$ cat src/rtl/flash_pkg.sv
// Shared types and defaults for flash read clients.
// Latency: n/a (declarations only).
// Backpressure: n/a.
package flash_pkg;

  localparam int FLASH_ADDR_W = 23;  // flash word address, not byte address
  localparam int FLASH_DATA_W = 32;

  // Every flash read fetches a whole word, so each byte lane is enabled.
  localparam logic FLASH_BE_BIT = 1'b1;

  typedef enum logic [2:0] {
    ST_IDLE,
    ST_ISSUE,
    ST_WAIT_VALID,
    ST_DONE,
    ST_RELEASE
  } flash_rd_state_e;

endpackage

$ cat src/rtl/timeout_counter.sv
// Saturating cycle counter with a terminal-count flag, for bounding bus waits.
// Latency: tc rises LIMIT-1 enabled cycles after clr; clr takes effect next cycle.
// Backpressure: none; counts whenever en is high and holds at LIMIT-1.
//
// Ports: clk, reset (async, active-low), clr (sync clear, wins over en),
//        en (count enable), tc (count has reached LIMIT-1).
module timeout_counter #(
  parameter int LIMIT = 1024  // must be >= 2
) (
  input  logic clk,
  input  logic reset,
  input  logic clr,
  input  logic en,
  output logic tc
);

  localparam int               CNT_W  = $clog2(LIMIT);
  localparam logic [CNT_W-1:0] TC_VAL = CNT_W'(LIMIT - 1);

  logic [CNT_W-1:0] cnt_q;
  logic [CNT_W-1:0] cnt_d;

  always_comb begin
    cnt_d = cnt_q;
    if (clr) begin
      cnt_d = '0;
    end else if (en && (cnt_q != TC_VAL)) begin
      // Saturate at the terminal value instead of wrapping back to zero.
      cnt_d = cnt_q + 1'b1;
    end
  end

  always_ff @(posedge clk or negedge reset) begin
    if (!reset) begin
      cnt_q <= '0;
    end else begin
      cnt_q <= cnt_d;
    end
  end

  assign tc = (cnt_q == TC_VAL);

endmodule

$ cat src/rtl/flash_read_ctrl.sv
// Single-word flash reader: level request in, one Avalon-MM pipelined read out, done pulse back.
// Latency: 3 cycles from start_read sampled to read_done_flag with zero wait and 1-cycle data.
// Backpressure: holds the read strobe while waitrequest is high; timeout aborts with a zero word.
//
// Ports: clk, reset (async, active-low)
//   requester side: start_read, read_address -> flash_data, read_done_flag, read_error, busy
//   Avalon side:    flash_mem_read/address/byteenable -> waitrequest, readdata, readdatavalid
module flash_read_ctrl
  import flash_pkg::*;
#(
  parameter int ADDR_W         = FLASH_ADDR_W,
  parameter int DATA_W         = FLASH_DATA_W,
  parameter int TIMEOUT_CYCLES = 1024
) (
  input  logic                clk,
  input  logic                reset,
  input  logic                start_read,
  input  logic [ADDR_W-1:0]   read_address,
  output logic [DATA_W-1:0]   flash_data,
  output logic                read_done_flag,
  output logic                read_error,
  output logic                busy,
  output logic                flash_mem_read,
  output logic [ADDR_W-1:0]   flash_mem_address,
  output logic [DATA_W/8-1:0] flash_mem_byteenable,
  input  logic                flash_mem_waitrequest,
  input  logic [DATA_W-1:0]   flash_mem_readdata,
  input  logic                flash_mem_readdatavalid
);

  flash_rd_state_e   state_q,      state_d;
  logic [DATA_W-1:0] flash_data_q, flash_data_d;
  logic              done_q,       done_d;
  logic              error_q,      error_d;
  logic              rd_q,         rd_d;
  logic [ADDR_W-1:0] addr_q,       addr_d;

  logic cnt_clr;
  logic cnt_en;
  logic cnt_tc;

  // The counter restarts on every accepted request and only runs while the
  // bus transaction is outstanding.
  assign cnt_clr = (state_q == ST_IDLE) && start_read;
  assign cnt_en  = (state_q == ST_ISSUE) || (state_q == ST_WAIT_VALID);

  timeout_counter #(
    .LIMIT (TIMEOUT_CYCLES)
  ) u_timeout (
    .clk   (clk),
    .reset (reset),
    .clr   (cnt_clr),
    .en    (cnt_en),
    .tc    (cnt_tc)
  );

  always_comb begin
    state_d      = state_q;
    flash_data_d = flash_data_q;
    done_d       = 1'b0;
    error_d      = error_q;
    rd_d         = rd_q;
    addr_d       = addr_q;

    case (state_q)
      ST_IDLE: begin
        if (start_read) begin
          addr_d  = read_address;
          error_d = 1'b0;
          rd_d    = 1'b1;
          state_d = ST_ISSUE;
        end
      end

      ST_ISSUE: begin
        if (cnt_tc) begin
          rd_d         = 1'b0;
          flash_data_d = '0;
          error_d      = 1'b1;
          done_d       = 1'b1;
          state_d      = ST_DONE;
        end else if (!flash_mem_waitrequest) begin
          // Command accepted at this edge; strobe drops so only one read is issued.
          rd_d    = 1'b0;
          state_d = ST_WAIT_VALID;
        end
      end

      ST_WAIT_VALID: begin
        // Data arriving in the timeout cycle still counts as a good read.
        if (flash_mem_readdatavalid) begin
          flash_data_d = flash_mem_readdata;
          done_d       = 1'b1;
          state_d      = ST_DONE;
        end else if (cnt_tc) begin
          flash_data_d = '0;
          error_d      = 1'b1;
          done_d       = 1'b1;
          state_d      = ST_DONE;
        end
      end

      ST_DONE: begin
        state_d = ST_RELEASE;
      end

      ST_RELEASE: begin
        // Requester holds start_read until it sees done; wait for it to drop
        // so the same request is not served twice.
        if (!start_read) begin
          state_d = ST_IDLE;
        end
      end

      default: begin
        rd_d    = 1'b0;
        state_d = ST_IDLE;
      end
    endcase
  end

  always_ff @(posedge clk or negedge reset) begin
    if (!reset) begin
      state_q      <= ST_IDLE;
      flash_data_q <= '0;
      done_q       <= 1'b0;
      error_q      <= 1'b0;
      rd_q         <= 1'b0;
      addr_q       <= '0;
    end else begin
      state_q      <= state_d;
      flash_data_q <= flash_data_d;
      done_q       <= done_d;
      error_q      <= error_d;
      rd_q         <= rd_d;
      addr_q       <= addr_d;
    end
  end

  assign flash_data           = flash_data_q;
  assign read_done_flag       = done_q;
  assign read_error           = error_q;
  assign flash_mem_read       = rd_q;
  assign flash_mem_address    = addr_q;
  assign flash_mem_byteenable = {(DATA_W/8){FLASH_BE_BIT}};
  assign busy                 = (state_q != ST_IDLE);

endmodule

$ cat config.mk
export PLATFORM = asap7
export DESIGN_NAME = flash_read_ctrl
export DESIGN_NICKNAME = d
export VERILOG_FILES = /design/src/rtl/flash_pkg.sv /design/src/rtl/timeout_counter.sv /design/src/rtl/flash_read_ctrl.sv
export SDC_FILE = /design/constraint.sdc
export NUM_CORES = 1
export LEC_CHECK = 0
export ABC_AREA = 1
export BUFFER_PORTS_ARGS = -buffer_cell BUFx2_ASAP7_75t_R
export CAP_MARGIN = 15
export CORE_UTILIZATION = 59
export CORNER = TC
export CTS_BUF_LIST = BUFx4_ASAP7_75t_R BUFx8_ASAP7_75t_R
export CTS_CLUSTER_SIZE = 24
export DETAILED_ROUTE_END_ITERATION = 10
export PLACE_DENSITY = 0.9
export SETUP_SLACK_MARGIN = 15.0
export SLEW_MARGIN = 10
export SYNTH_ARGS = -nofsm -noshare
export SYNTH_HDL_FRONTEND = slang
export SYNTH_HIERARCHICAL = 1
export SYNTH_MINIMUM_KEEP_SIZE = 0
export SYNTH_SLANG_ARGS = --single-unit
$ cat constraint.sdc
# times in ps, capacitances in fF
create_clock -name clk -period 1011 [get_ports clk]
set_clock_uncertainty 10 [all_clocks]
set_input_delay 151.65 -clock clk [delete_from_list [all_inputs] [get_ports clk]]
set_output_delay 151.65 -clock clk [all_outputs]
set_load 3 [all_outputs]
== Word-level counts from Yosys, hierarchy flattened ==
Cells that the tools add are included.

* Bits in registers: 71
* Input bits: 60
* Output and inout bits: 63
* Logic and storage cells: 56

* Add/subtract/negate cells: 1
* Equal/unequal tests: 11
* Mux-type cells: 23
* Bitwise gates (word level): 1
* Reductions and logical operators: 13

{| class="wikitable"
|+ Operators with widths
! kind !! count
|-
| two-way mux 32 bit || 2
|-
| case mux 32 bit (2 select lines) || 1
|-
| two-way mux 10 bit || 2
|-
| two-way mux 3 bit || 6
|-
| case mux 3 bit (5 select lines) || 1
|-
| adder 10 x 1 -> 10 bit (second input constant) || 1
|-
| equality test 10 bit (second input constant) || 1
|-
| inequality test 10 bit (second input constant) || 1
|-
| two-way mux 1 bit || 8
|-
| equality test 3 x 2 -> 1 bit (second input constant) || 2
|-
| inequality test 2 bit (second input constant) || 3
|-
| inequality test 3 bit (second input constant) || 2
|-
| case mux 1 bit (3 select lines) || 2
|-
| AND reduction 3 bit || 2
|-
| nonzero test 3 bit || 2
|-
| AND reduction 4 bit || 1
|-
| nonzero test 2 bit || 2
|-
| equality test 3 x 1 -> 1 bit (second input constant) || 1
|-
| equality test 3 bit (second input constant) || 1
|-
| logical NOT 3 bit || 1
|-
| OR reduction 3 bit || 1
|-
| logical AND 1 bit || 2
|-
| case mux 1 bit (2 select lines) || 1
|-
| AND reduction 2 bit || 1
|-
| 2 further kinds || 2
|}

== Depth between registers and ports, before layout ==
Gate-level depths: netlist of the first run.

* Depth after elaboration: 5
* Depth in mapped cells: 11
* Gate-level depth less buffers: 11

== Modules after synthesis ==
The synthesis of the first run kept the hierarchy.

{| class="wikitable"
|+ By module, submodules not included
! module !! instances !! cells each !! area an instance (sq um) !! seq. area each (sq um)
|-
| flash_read_ctrl || 1 || 293 || 42.778 || 23.124
|-
| timeout_counter || 1 || 79 || 10.352 || 3.791
|}

== Worst setup path after synthesis of the first run ==
OpenSTA, ideal clock, no wires.

* Path kind: in2reg
* Start: input port start_read
* End: register u_timeout.cnt_q[4]
* Library setup time: 24.1 ps
* Data arrival time: 355.2 ps
* Data required time: 976.9 ps
* Path slack: 621.7 ps
* Cell stages on the path: 8
* Path buffers: 3
* Cells stage by stage: BUFx2 > NAND2x2 > BUFx3 > INVx1 > BUFx2 > INVx1 > NAND3x1 > NAND2x1

* Cells in the longest elaborated chain, start to end: 2
* Elaborated cells between the ends (all ways): 3
* Classes of those cells: mux (1); reduce/logical (2)

{| class="wikitable"
|+ RTL lines
! item !! RTL line !! source
|-
| start: declaration || flash_read_ctrl.sv:17 || <nowiki>input logic start_read,</nowiki>
|-
| logical AND 1 bit * || flash_read_ctrl.sv:44 || <nowiki>assign cnt_clr = (state_q == ST_IDLE) && start_read;</nowiki>
|-
| via cnt_clr || flash_read_ctrl.sv:38 || <nowiki>logic cnt_clr;</nowiki>
|-
| two-way mux 10 bit / nonzero test 2 bit (equally long branches) || n/a ||
|-
| end signal: assignment || timeout_counter.sv:37 || <nowiki>cnt_q <= cnt_d;</nowiki>
|-
| end: declaration || timeout_counter.sv:20 || <nowiki>logic [CNT_W-1:0] cnt_q;</nowiki>
|}

Mark *: on every way through the listed nets, which the timed path passes. The rest lies on a longest branch.
A chain may end at the register's enable or synchronous reset.

== Worst setup path after layout of the first run ==
* Start: register state_q[2]
* End: register u_timeout.cnt_q[7]

* Elaborated cells between the ends (all ways): 8
* Classes of those cells: eq/ne (2); mux (1); reduce/logical (5)

{| class="wikitable"
|+ RTL lines
! item !! RTL line !! source
|-
| start: declaration || flash_read_ctrl.sv:31 || <nowiki>flash_rd_state_e state_q, state_d;</nowiki>
|-
| start signal: assignment || flash_read_ctrl.sv:131 || <nowiki>state_q <= state_d;</nowiki>
|-
| logical NOT 3 bit * || flash_read_ctrl.sv:44 ||
|-
| logical AND 1 bit * || flash_read_ctrl.sv:44 ||
|-
| via cnt_clr || flash_read_ctrl.sv:38 ||
|-
| two-way mux 10 bit / nonzero test 2 bit (equally long branches) || n/a ||
|}

Marked as above.

==> impl_results.md, run 1 <==
* PnR worst setup slack at 535 ps
* Drt initial violations at a little over 70
* Comb pwr share at 0.498
* Clk root buf: BUFx4
* Seq/Total Area, Yosys at 0.507
* Slowest stage delay, CP at 93 ps
* Yosys top cell area share at 0.507
* Peak VDD IR at 1.81 mV
* Status: completed
* GP Congestion at roughly 0.53
* GRT Util Overall at 0.0942
* Gates resized, CTS repair at 0
* Clock Latency Late Sink at roughly 63 ps
* Layout cell share with drive strength beyond 1 at 0.273
* Setup bufs post-CTS at 0
* Final antenna-violating net count at 0
* Syn Inst Count at between 300 and 400
* Number of CTS-inserted buffers at 9
* P_leak at 41.5 nW
* Area of the multi-input gates at 20.0 µm²
* Clk pwr share at 0.127
* Worst path buffer plus inverter count at 2
* Pwr Density at ~6300 mW/mm²
* Synth warn at 33
* Slew Viols, Final at 0
* Std-Cell Rows at 34
* Via/cell ratio at between 5 and 6
* Critical path class: reg -> reg
* Netlist Area Pre-Place at ~53 µm²
* Setup_tns at 0 ps
* Die area at around 130 µm²
* Final cell count without fillers at around 630
* Hold Violations, Final at 0
* Core Area at 86.8 µm²
* Register share of total power at 0.375
* Avg Inst Size Synth at between 0.1 and 0.15 µm²
* First-pass GRT wire length at between 1500 and 2000 µm
* Critical path's slowest cell: DFFASRHQNx1
* Critical Path RT at approximately 1100 ps
* Hold Crit Class: reg -> reg
* Bufs on Longest Clock Path at 2
* Max-cap viol count at 0
* Final #Nets at approximately 620
* Dpl cells at 612
* Vias after detailed routing at 3745
* Number of port buffers at 118
* Worst-path fanout max at 25
* Cell area after layout at between 60 and 70 µm²
* Crit. End Element: flop
* Fmax achieved at roughly 2100 MHz
* Syn-to-layout area delta at 24.6%
* Main synth FF type: DFFASRHQNx1
* Number of setup violations in the final report at 0
* Cell Area, Placed at roughly 65 µm²
* Drt total wl at approximately 1000 µm
* Final core occ at 0.763
* Chip Height at 11.5 µm
* Crit path cell chain: NAND2x2 > NOR2x2 > NAND2x2 > INVx1 > INVx1 > AND3x1 > AOI21x1
* Worst slew margin at 0.281
* Fillers at approximately 420
* Switching Power at between 150 and 200 µW
* Chip width at ~11 µm
* Most frequent cells in the layout: 118 x BUFx2, 84 x INVx1, 75 x TIEHIx1
* FF+latch count, synth at 71
* I/O pins at ~120
* Sw Share at 0.442
* FF/Latch Area at roughly 27 µm²
* Vias in the first global route at between 3000 and 4000
* Synth cell types at 25
* DP Worst Slack at approximately 520 ps
* H-tree depth at 3
* Total gr overflow at 0
* Drt pass-1 iters at 4
* Arrival @ worst endpoint at 522 ps
* Wire per inst at 1.59 µm
* Min cycle time layout at 476 ps
* Antenna diode count at 0
* Cell type with the largest total area after synthesis: DFFASRHQNx1
* Largest net degree at the start of global routing at between 70 and 80
* Most common cell after layout, fill and taps aside: BUFx2
* Largest cells by area after synthesis: DFFASRHQNx1 51%, OAI21x1 9.9%, NAND2x1 7.7%
* Async SR Flop Fraction at 1.00
* Period utilization at 0.471
* Internal Dissipation at around 230 µW
* Pwr Total at between 400 and 500 µW
* # DRC at 0
* CTS tree: done
* WHS at roughly 46 ps
* RSZ-0062 raised after global routing: false
* Hold buffers post-CTS at 0
* Clk pin slew, worst setup/hold paths at between 20 and 25 ps
* Worst Tran Pin Value at 230 ps
* CP delay by family, top: simple AND/OR/NAND/NOR gates
* Clock Sinks at 71
* Dpl hpwl at around 770 µm
* Startpoint types: flop
* Initial Utilization at 0.612
cells in the mapped netlist, types with 3 or more instances:
| master | n |
|---|---|
| NOR2x2 | 5 |
| AO21x1 | 27 |
| AOI21x1 | 8 |
| OAI21x1 | 45 |
| BUFx12f | 3 |
| AND3x1 | 24 |
| DFFASRHQNx1 | 71 |
| INVx1 | 84 |
| BUFx6f | 5 |
| BUFx2 | 11 |
| NAND2x1 | 47 |
| NAND3x1 | 6 |
| NAND2x2 | 3 |
| NOR2x1 | 16 |
| XOR2x2 | 3 |
power by group through the flow:
stage	clock, mW	sequential (mW)	combinational [mW]
finish	0.0533	0.157	0.209
global route	0.0563	0.160	0.220
CTS	0.0537	0.157	0.211
detailed placement	0	0.160	0.210
global placement	0	0.159	0.207
floorplan	0	0.155	0.166
final timing paths:
check	to	from	slack (ps)	depth (start not counted)
hold / removal	flash_data[9]	flash_data[9]	46	1
setup / recovery	u_timeout/cnt_q[7]	state_q[2]	535	7
max in group asynchronous	flash_mem_address[12]	reset	811	2
setup reg to reg	u_timeout/cnt_q[7]	state_q[2]	535	7
min in group asynchronous	flash_data[4]	reset	118	2
hold reg to reg	flash_data[9]	flash_data[9]	46	1
state kept, by name (all words and copies together), names as in the netlist:
| name | flops |
|---|---|
| flash_data | 32 |
| flash_mem_address | 23 |
| flash_mem_read | 1 |
| read_done_flag | 1 |
| read_error | 1 |
| state_q | 3 |
| u_timeout/cnt_q | 10 |
cell type report:
cell class | count | share of cell area
clock inverters | 5 | 0.00595
tie cells | 75 | 0.0496
repair buffers | 119 | 0.131
inverters | 84 | 0.0555
well taps | 68 | 0.0300
clock buffers | 11 | 0.0181
flip-flops and latches | 71 | 0.407
multi-input cells | 195 | 0.303
worst register-to-register path: stages, from the launching register on:
cell and delay [ps]:
DFFASRHQNx1 93, NAND2x2 42, NOR2x2 51, NAND2x2 78
INVx1 77, INVx1 67, AND3x1 41, AOI21x1 10
layer usage:
layer | vias up | track usage | routed length (µm)
M7 | - | 0 | 0
M6 | 0 | 0 | 1
M5 | 3 | 0.0445 | 64
M4 | 74 | 0.0313 | 130
M3 | 285 | 0.174 | 459
M2 | 1958 | 0.219 | 342
M1 | 1425 | - | -
cell families after synthesis:
kind of cell	after synthesis	share of synthesized area
XOR/XNOR	3	0.00906
AND/OR/NAND/NOR	108	0.198
flip-flops	71	0.507
AO/OA/AOI/OAI	84	0.170
other	2	0.00165
buffers and inverters	104	0.114
No activity file was read; power rests on OpenSTA's default activity.
==> inputs of run 2 (changes only) <==
Settings changed: ABC_AREA 1 to 0, CORE_UTILIZATION 59 to 48, PLACE_DENSITY 0.9 to 0.79.
Clock period 1011 ps to 410 ps, I/O delays scaled along.
==> run 2 against run 1 <==
Sequential power increased by 130%. Power grew 130%. Worst setup slack worse by 490 ps. Hold slack got worse by 41 ps. Critical endpoint is now flash_data[20]. Sequential cell count unchanged. Core utilization shrank 12 points. Maximum frequency grew 31%. Clock-buffer cell count is 1 lower. Synthesized area shrank 8.9%. Synthesized cell count fell by 17%.
==> impl_results.md, run 2 <==
* Status: completed
* Vias after detailed routing at 3495 (-6.7%)
* Peak VDD IR at 4.90 mV (+170%)
* Netlist Area Pre-Place at 48.4 µm² (-8.9%)
* Total gr overflow at 0 (unchanged)
* Worst Tran Pin Value at 236 ps (+6.41 ps)
* Critical path class: reg -> reg
* Die area at 145 µm² (+9.8%)
* Gates resized, CTS repair at 0 (unchanged)
* Final antenna-violating net count at 0 (unchanged)
* Std-Cell Rows at 36 (+5.9%)
* Flop2flop setup slack at 46 ps (-489 ps)
* Avg Inst Size Synth at 0.157 µm² (+9.7%)
* FF+latch count, synth at 71 (unchanged)
* Final #Nets at 559 (-9.1%)
* Async SR Flop Fraction at 1.00 (unchanged)
* Synth warn at 33 (unchanged)
* Vias in the first global route at 3294 (-7.3%)
* Number of CTS-inserted buffers at 9 (unchanged)
* Drt total wl at 967 µm (-3.1%)
* First-pass GRT wire length at 1590 µm (-3.4%)
* Cell Area, Placed at 60.6 µm² (-6.1%)
* Max-cap viol count at 0 (unchanged)
* DRT M2 WL at 321 µm (-6.1%)
* R2R cell count at 7 (unchanged)
* Drt pass-1 iters at 4 (unchanged)
* Slew Viols, Final at 0 (unchanged)
* Crit. End Element: flop
* Clock Latency Late Sink at 62 ps (about the same)
* Yosys top cell area share at 0.556 (+0.0496)
* Most frequent cells in the layout: 119 x BUFx2, 75 x TIEHIx1, 71 x DFFASRHQNx1
* Worst-path fanout max at 23 (-8.0%)
* WHS Path Cells at 2 (+1)
* Seq/Total Area, Yosys at 0.556 (+0.0496)
* Setup_tns at 0 ps (unchanged)
* Via/cell ratio at 6.07 (+1.7%)
* Cell type with the largest total area after synthesis: DFFASRHQNx1
* M3 Wirelength at 471 µm (+2.6%)
* Number of setup violations in the final report at 0 (unchanged)
* Most common cell after layout, fill and taps aside: BUFx2
* Count leader, synth: DFFASRHQNx1
* Hold Crit Class: in -> reg
* Number of port buffers at 118 (unchanged)
* Cell area after layout at 62.3 µm² (-5.8%)
* Clk root buf: BUFx4
* Core Area at 97.1 µm² (+12%)
* Drt initial violations at 132 (+86%)
* GP Congestion at 0.556 (+4.9%)
* Hold buffers post-CTS at 0 (unchanged)
* M4 Wirelength at 93 µm (-28%)
* CTS tree: done
* Pwr Density at 15300 mW/mm² (+140%)
* Main synth FF type: DFFASRHQNx1
* Critical path's slowest cell: OR5x2
* Fmax achieved at 2750 MHz (+31%)
* Syn-to-layout area delta at 28.8%
* Bufs on Longest Clock Path at 2 (unchanged)
* Syn Inst Count at 309 (-17%)
* Antenna diode count at 0 (unchanged)
* Worst slew margin at 0.261 (-0.0200)
* Period utilization at 0.887 (+0.416)
* Chip Height at 12.0 µm (+4.8%)
* Crit path cell chain: OR5x2 > OR3x2 > INVx5 > OA211x2 > OAI21x1 > BUFx6f > AO22x2
* Clock Sinks at 71 (unchanged)
* Largest net degree at the start of global routing at 72 (unchanged)
* P_leak at 39.0 nW (-6.2%)
* Startpoint types: flop
* Arrival @ worst endpoint at 410 ps (-111 ps)
* I/O pins at 123 (unchanged)
* H-tree depth at 3 (unchanged)
* Hold Violations, Final at 0 (unchanged)
* Synth cell types at 38 (+52%)
* Dpl hpwl at 733 µm (-4.5%)
* Uppermost routed layer: M5
* Wire per inst at 1.68 µm (+5.6%)
* GRT Util Overall at 0.0835 (-0.0106)
* Chip width at 12.0 µm (+4.8%)
* Initial Utilization at 0.498 (-0.114)
* Slowest stage delay, CP at 73 ps (-20 ps)
* RSZ-0062 raised after global routing: false
* Largest cells by area after synthesis: DFFASRHQNx1 56%, AO22x2 8.7%, INVx1 6.2%
* Min cycle time layout at 364 ps (-112 ps)
* # DRC at 0 (unchanged)
* Setup bufs post-CTS at 0 (unchanged)
* Max FFs per register at 32 (unchanged)
* Critical Path RT at 457 ps (-600 ps)
* Layout cell share with drive strength beyond 1 at 0.401 (+0.128)
* Clk pin slew, worst setup/hold paths at 25 ps (+3 ps)
* Commonest cells post-synth: 71 x DFFASRHQNx1, 69 x INVx1, 29 x AO22x2
[run 2: changes by cell type in the layout (fill, tap and decap cells not counted), moves of 5 or more]
| cell | before | now |
|---|---|---|
| NAND2x1 | 47 | 7 |
| AO22x2 | 1 | 29 |
| AO21x2 | 0 | 5 |
| AO21x1 | 27 | 22 |
| OAI21x1 | 45 | 3 |
| AND3x1 | 24 | 9 |
| NAND3x1 | 6 | 0 |
| OA211x2 | 0 | 6 |
| AOI21x1 | 8 | 2 |
| NOR2x1 | 16 | 24 |
| INVx1 | 84 | 69 |
| NOR2x2 | 5 | 0 |
[run 2: kinds of logic after synthesis]
| kind of cell | share of synthesized area |
|---|---|
| and+or+nand+nor | 0.122 |
| buffers and inverters | 0.114 |
| xor gates and xnor gates | 0.00331 |
| DFF | 0.556 |
| AOI/OAI and AO/OA | 0.202 |
| other | 0.00181 |
[run 2: power breakdown]
group,switching [mW],internal [mW],leakage [nW]
registers,0.0494,0.306,11.6
clock network,0.0779,0.0552,1.95
logic,0.253,0.214,25.4
total,0.380,0.575,39.0
[run 2: metal layers]
layer | global-route usage | vias to the layer above
M5 | 0.0460 | 0
M6 | 0 | 0
M3 | 0.165 | 260
M7 | 0 | -
M4 | 0.0217 | 96
M1 | - | 1305
M2 | 0.179 | 1834
[run 2: stage by stage]
stage | std cells | utilization | total power [mW] | worst slack, ps | hold slack [ps]
global placement | 559 | 0.624 | 0.822 | 59.1 | 47.8
global route | 576 | 0.642 | 0.992 | 36.8 | 0.0224
finish | 576 | 0.642 | 0.955 | 46.4 | 4.14
floorplan | 382 | - | 0.720 | 88.1 | 30.3
detailed placement | 559 | 0.624 | 0.828 | 54.5 | 48.6
CTS | 575 | 0.641 | 0.960 | 50.5 | 3.56
[run 2: area by class of cell]
type | count | area [µm²]
Fill cell | 512 | 34.8
Sequential cell | 71 | 26.9
Multi-Input combinational cell | 145 | 15.8
Timing Repair Buffer | 124 | 9.23
Inverter | 73 | 3.32
Tie cell | 75 | 3.28
Tap cell | 72 | 2.10
Clock buffer | 10 | 1.09
Clock inverter | 6 | 0.539
[run 2: worst max-delay path: cells and delay by family, from the launching register on]
kind / cells / cell delay [ps]
buffers and inverters: 2 / 56
flip-flops: 1 / 72
AND/OR/NAND/NOR: 2 / 126
AO/OA/AOI/OAI: 3 / 89
[run 2: path summary, 6_finish.rpt]
kind,start,endpoint
setup / recovery,u_timeout/cnt_q[4],flash_data[20]
hold / removal,flash_mem_readdata[8],flash_data[8]
setup reg to reg,u_timeout/cnt_q[4],flash_data[20]
hold reg to reg,read_error,read_error
max in group asynchronous,reset,flash_data[20]
min in group asynchronous,reset,u_timeout/cnt_q[0]
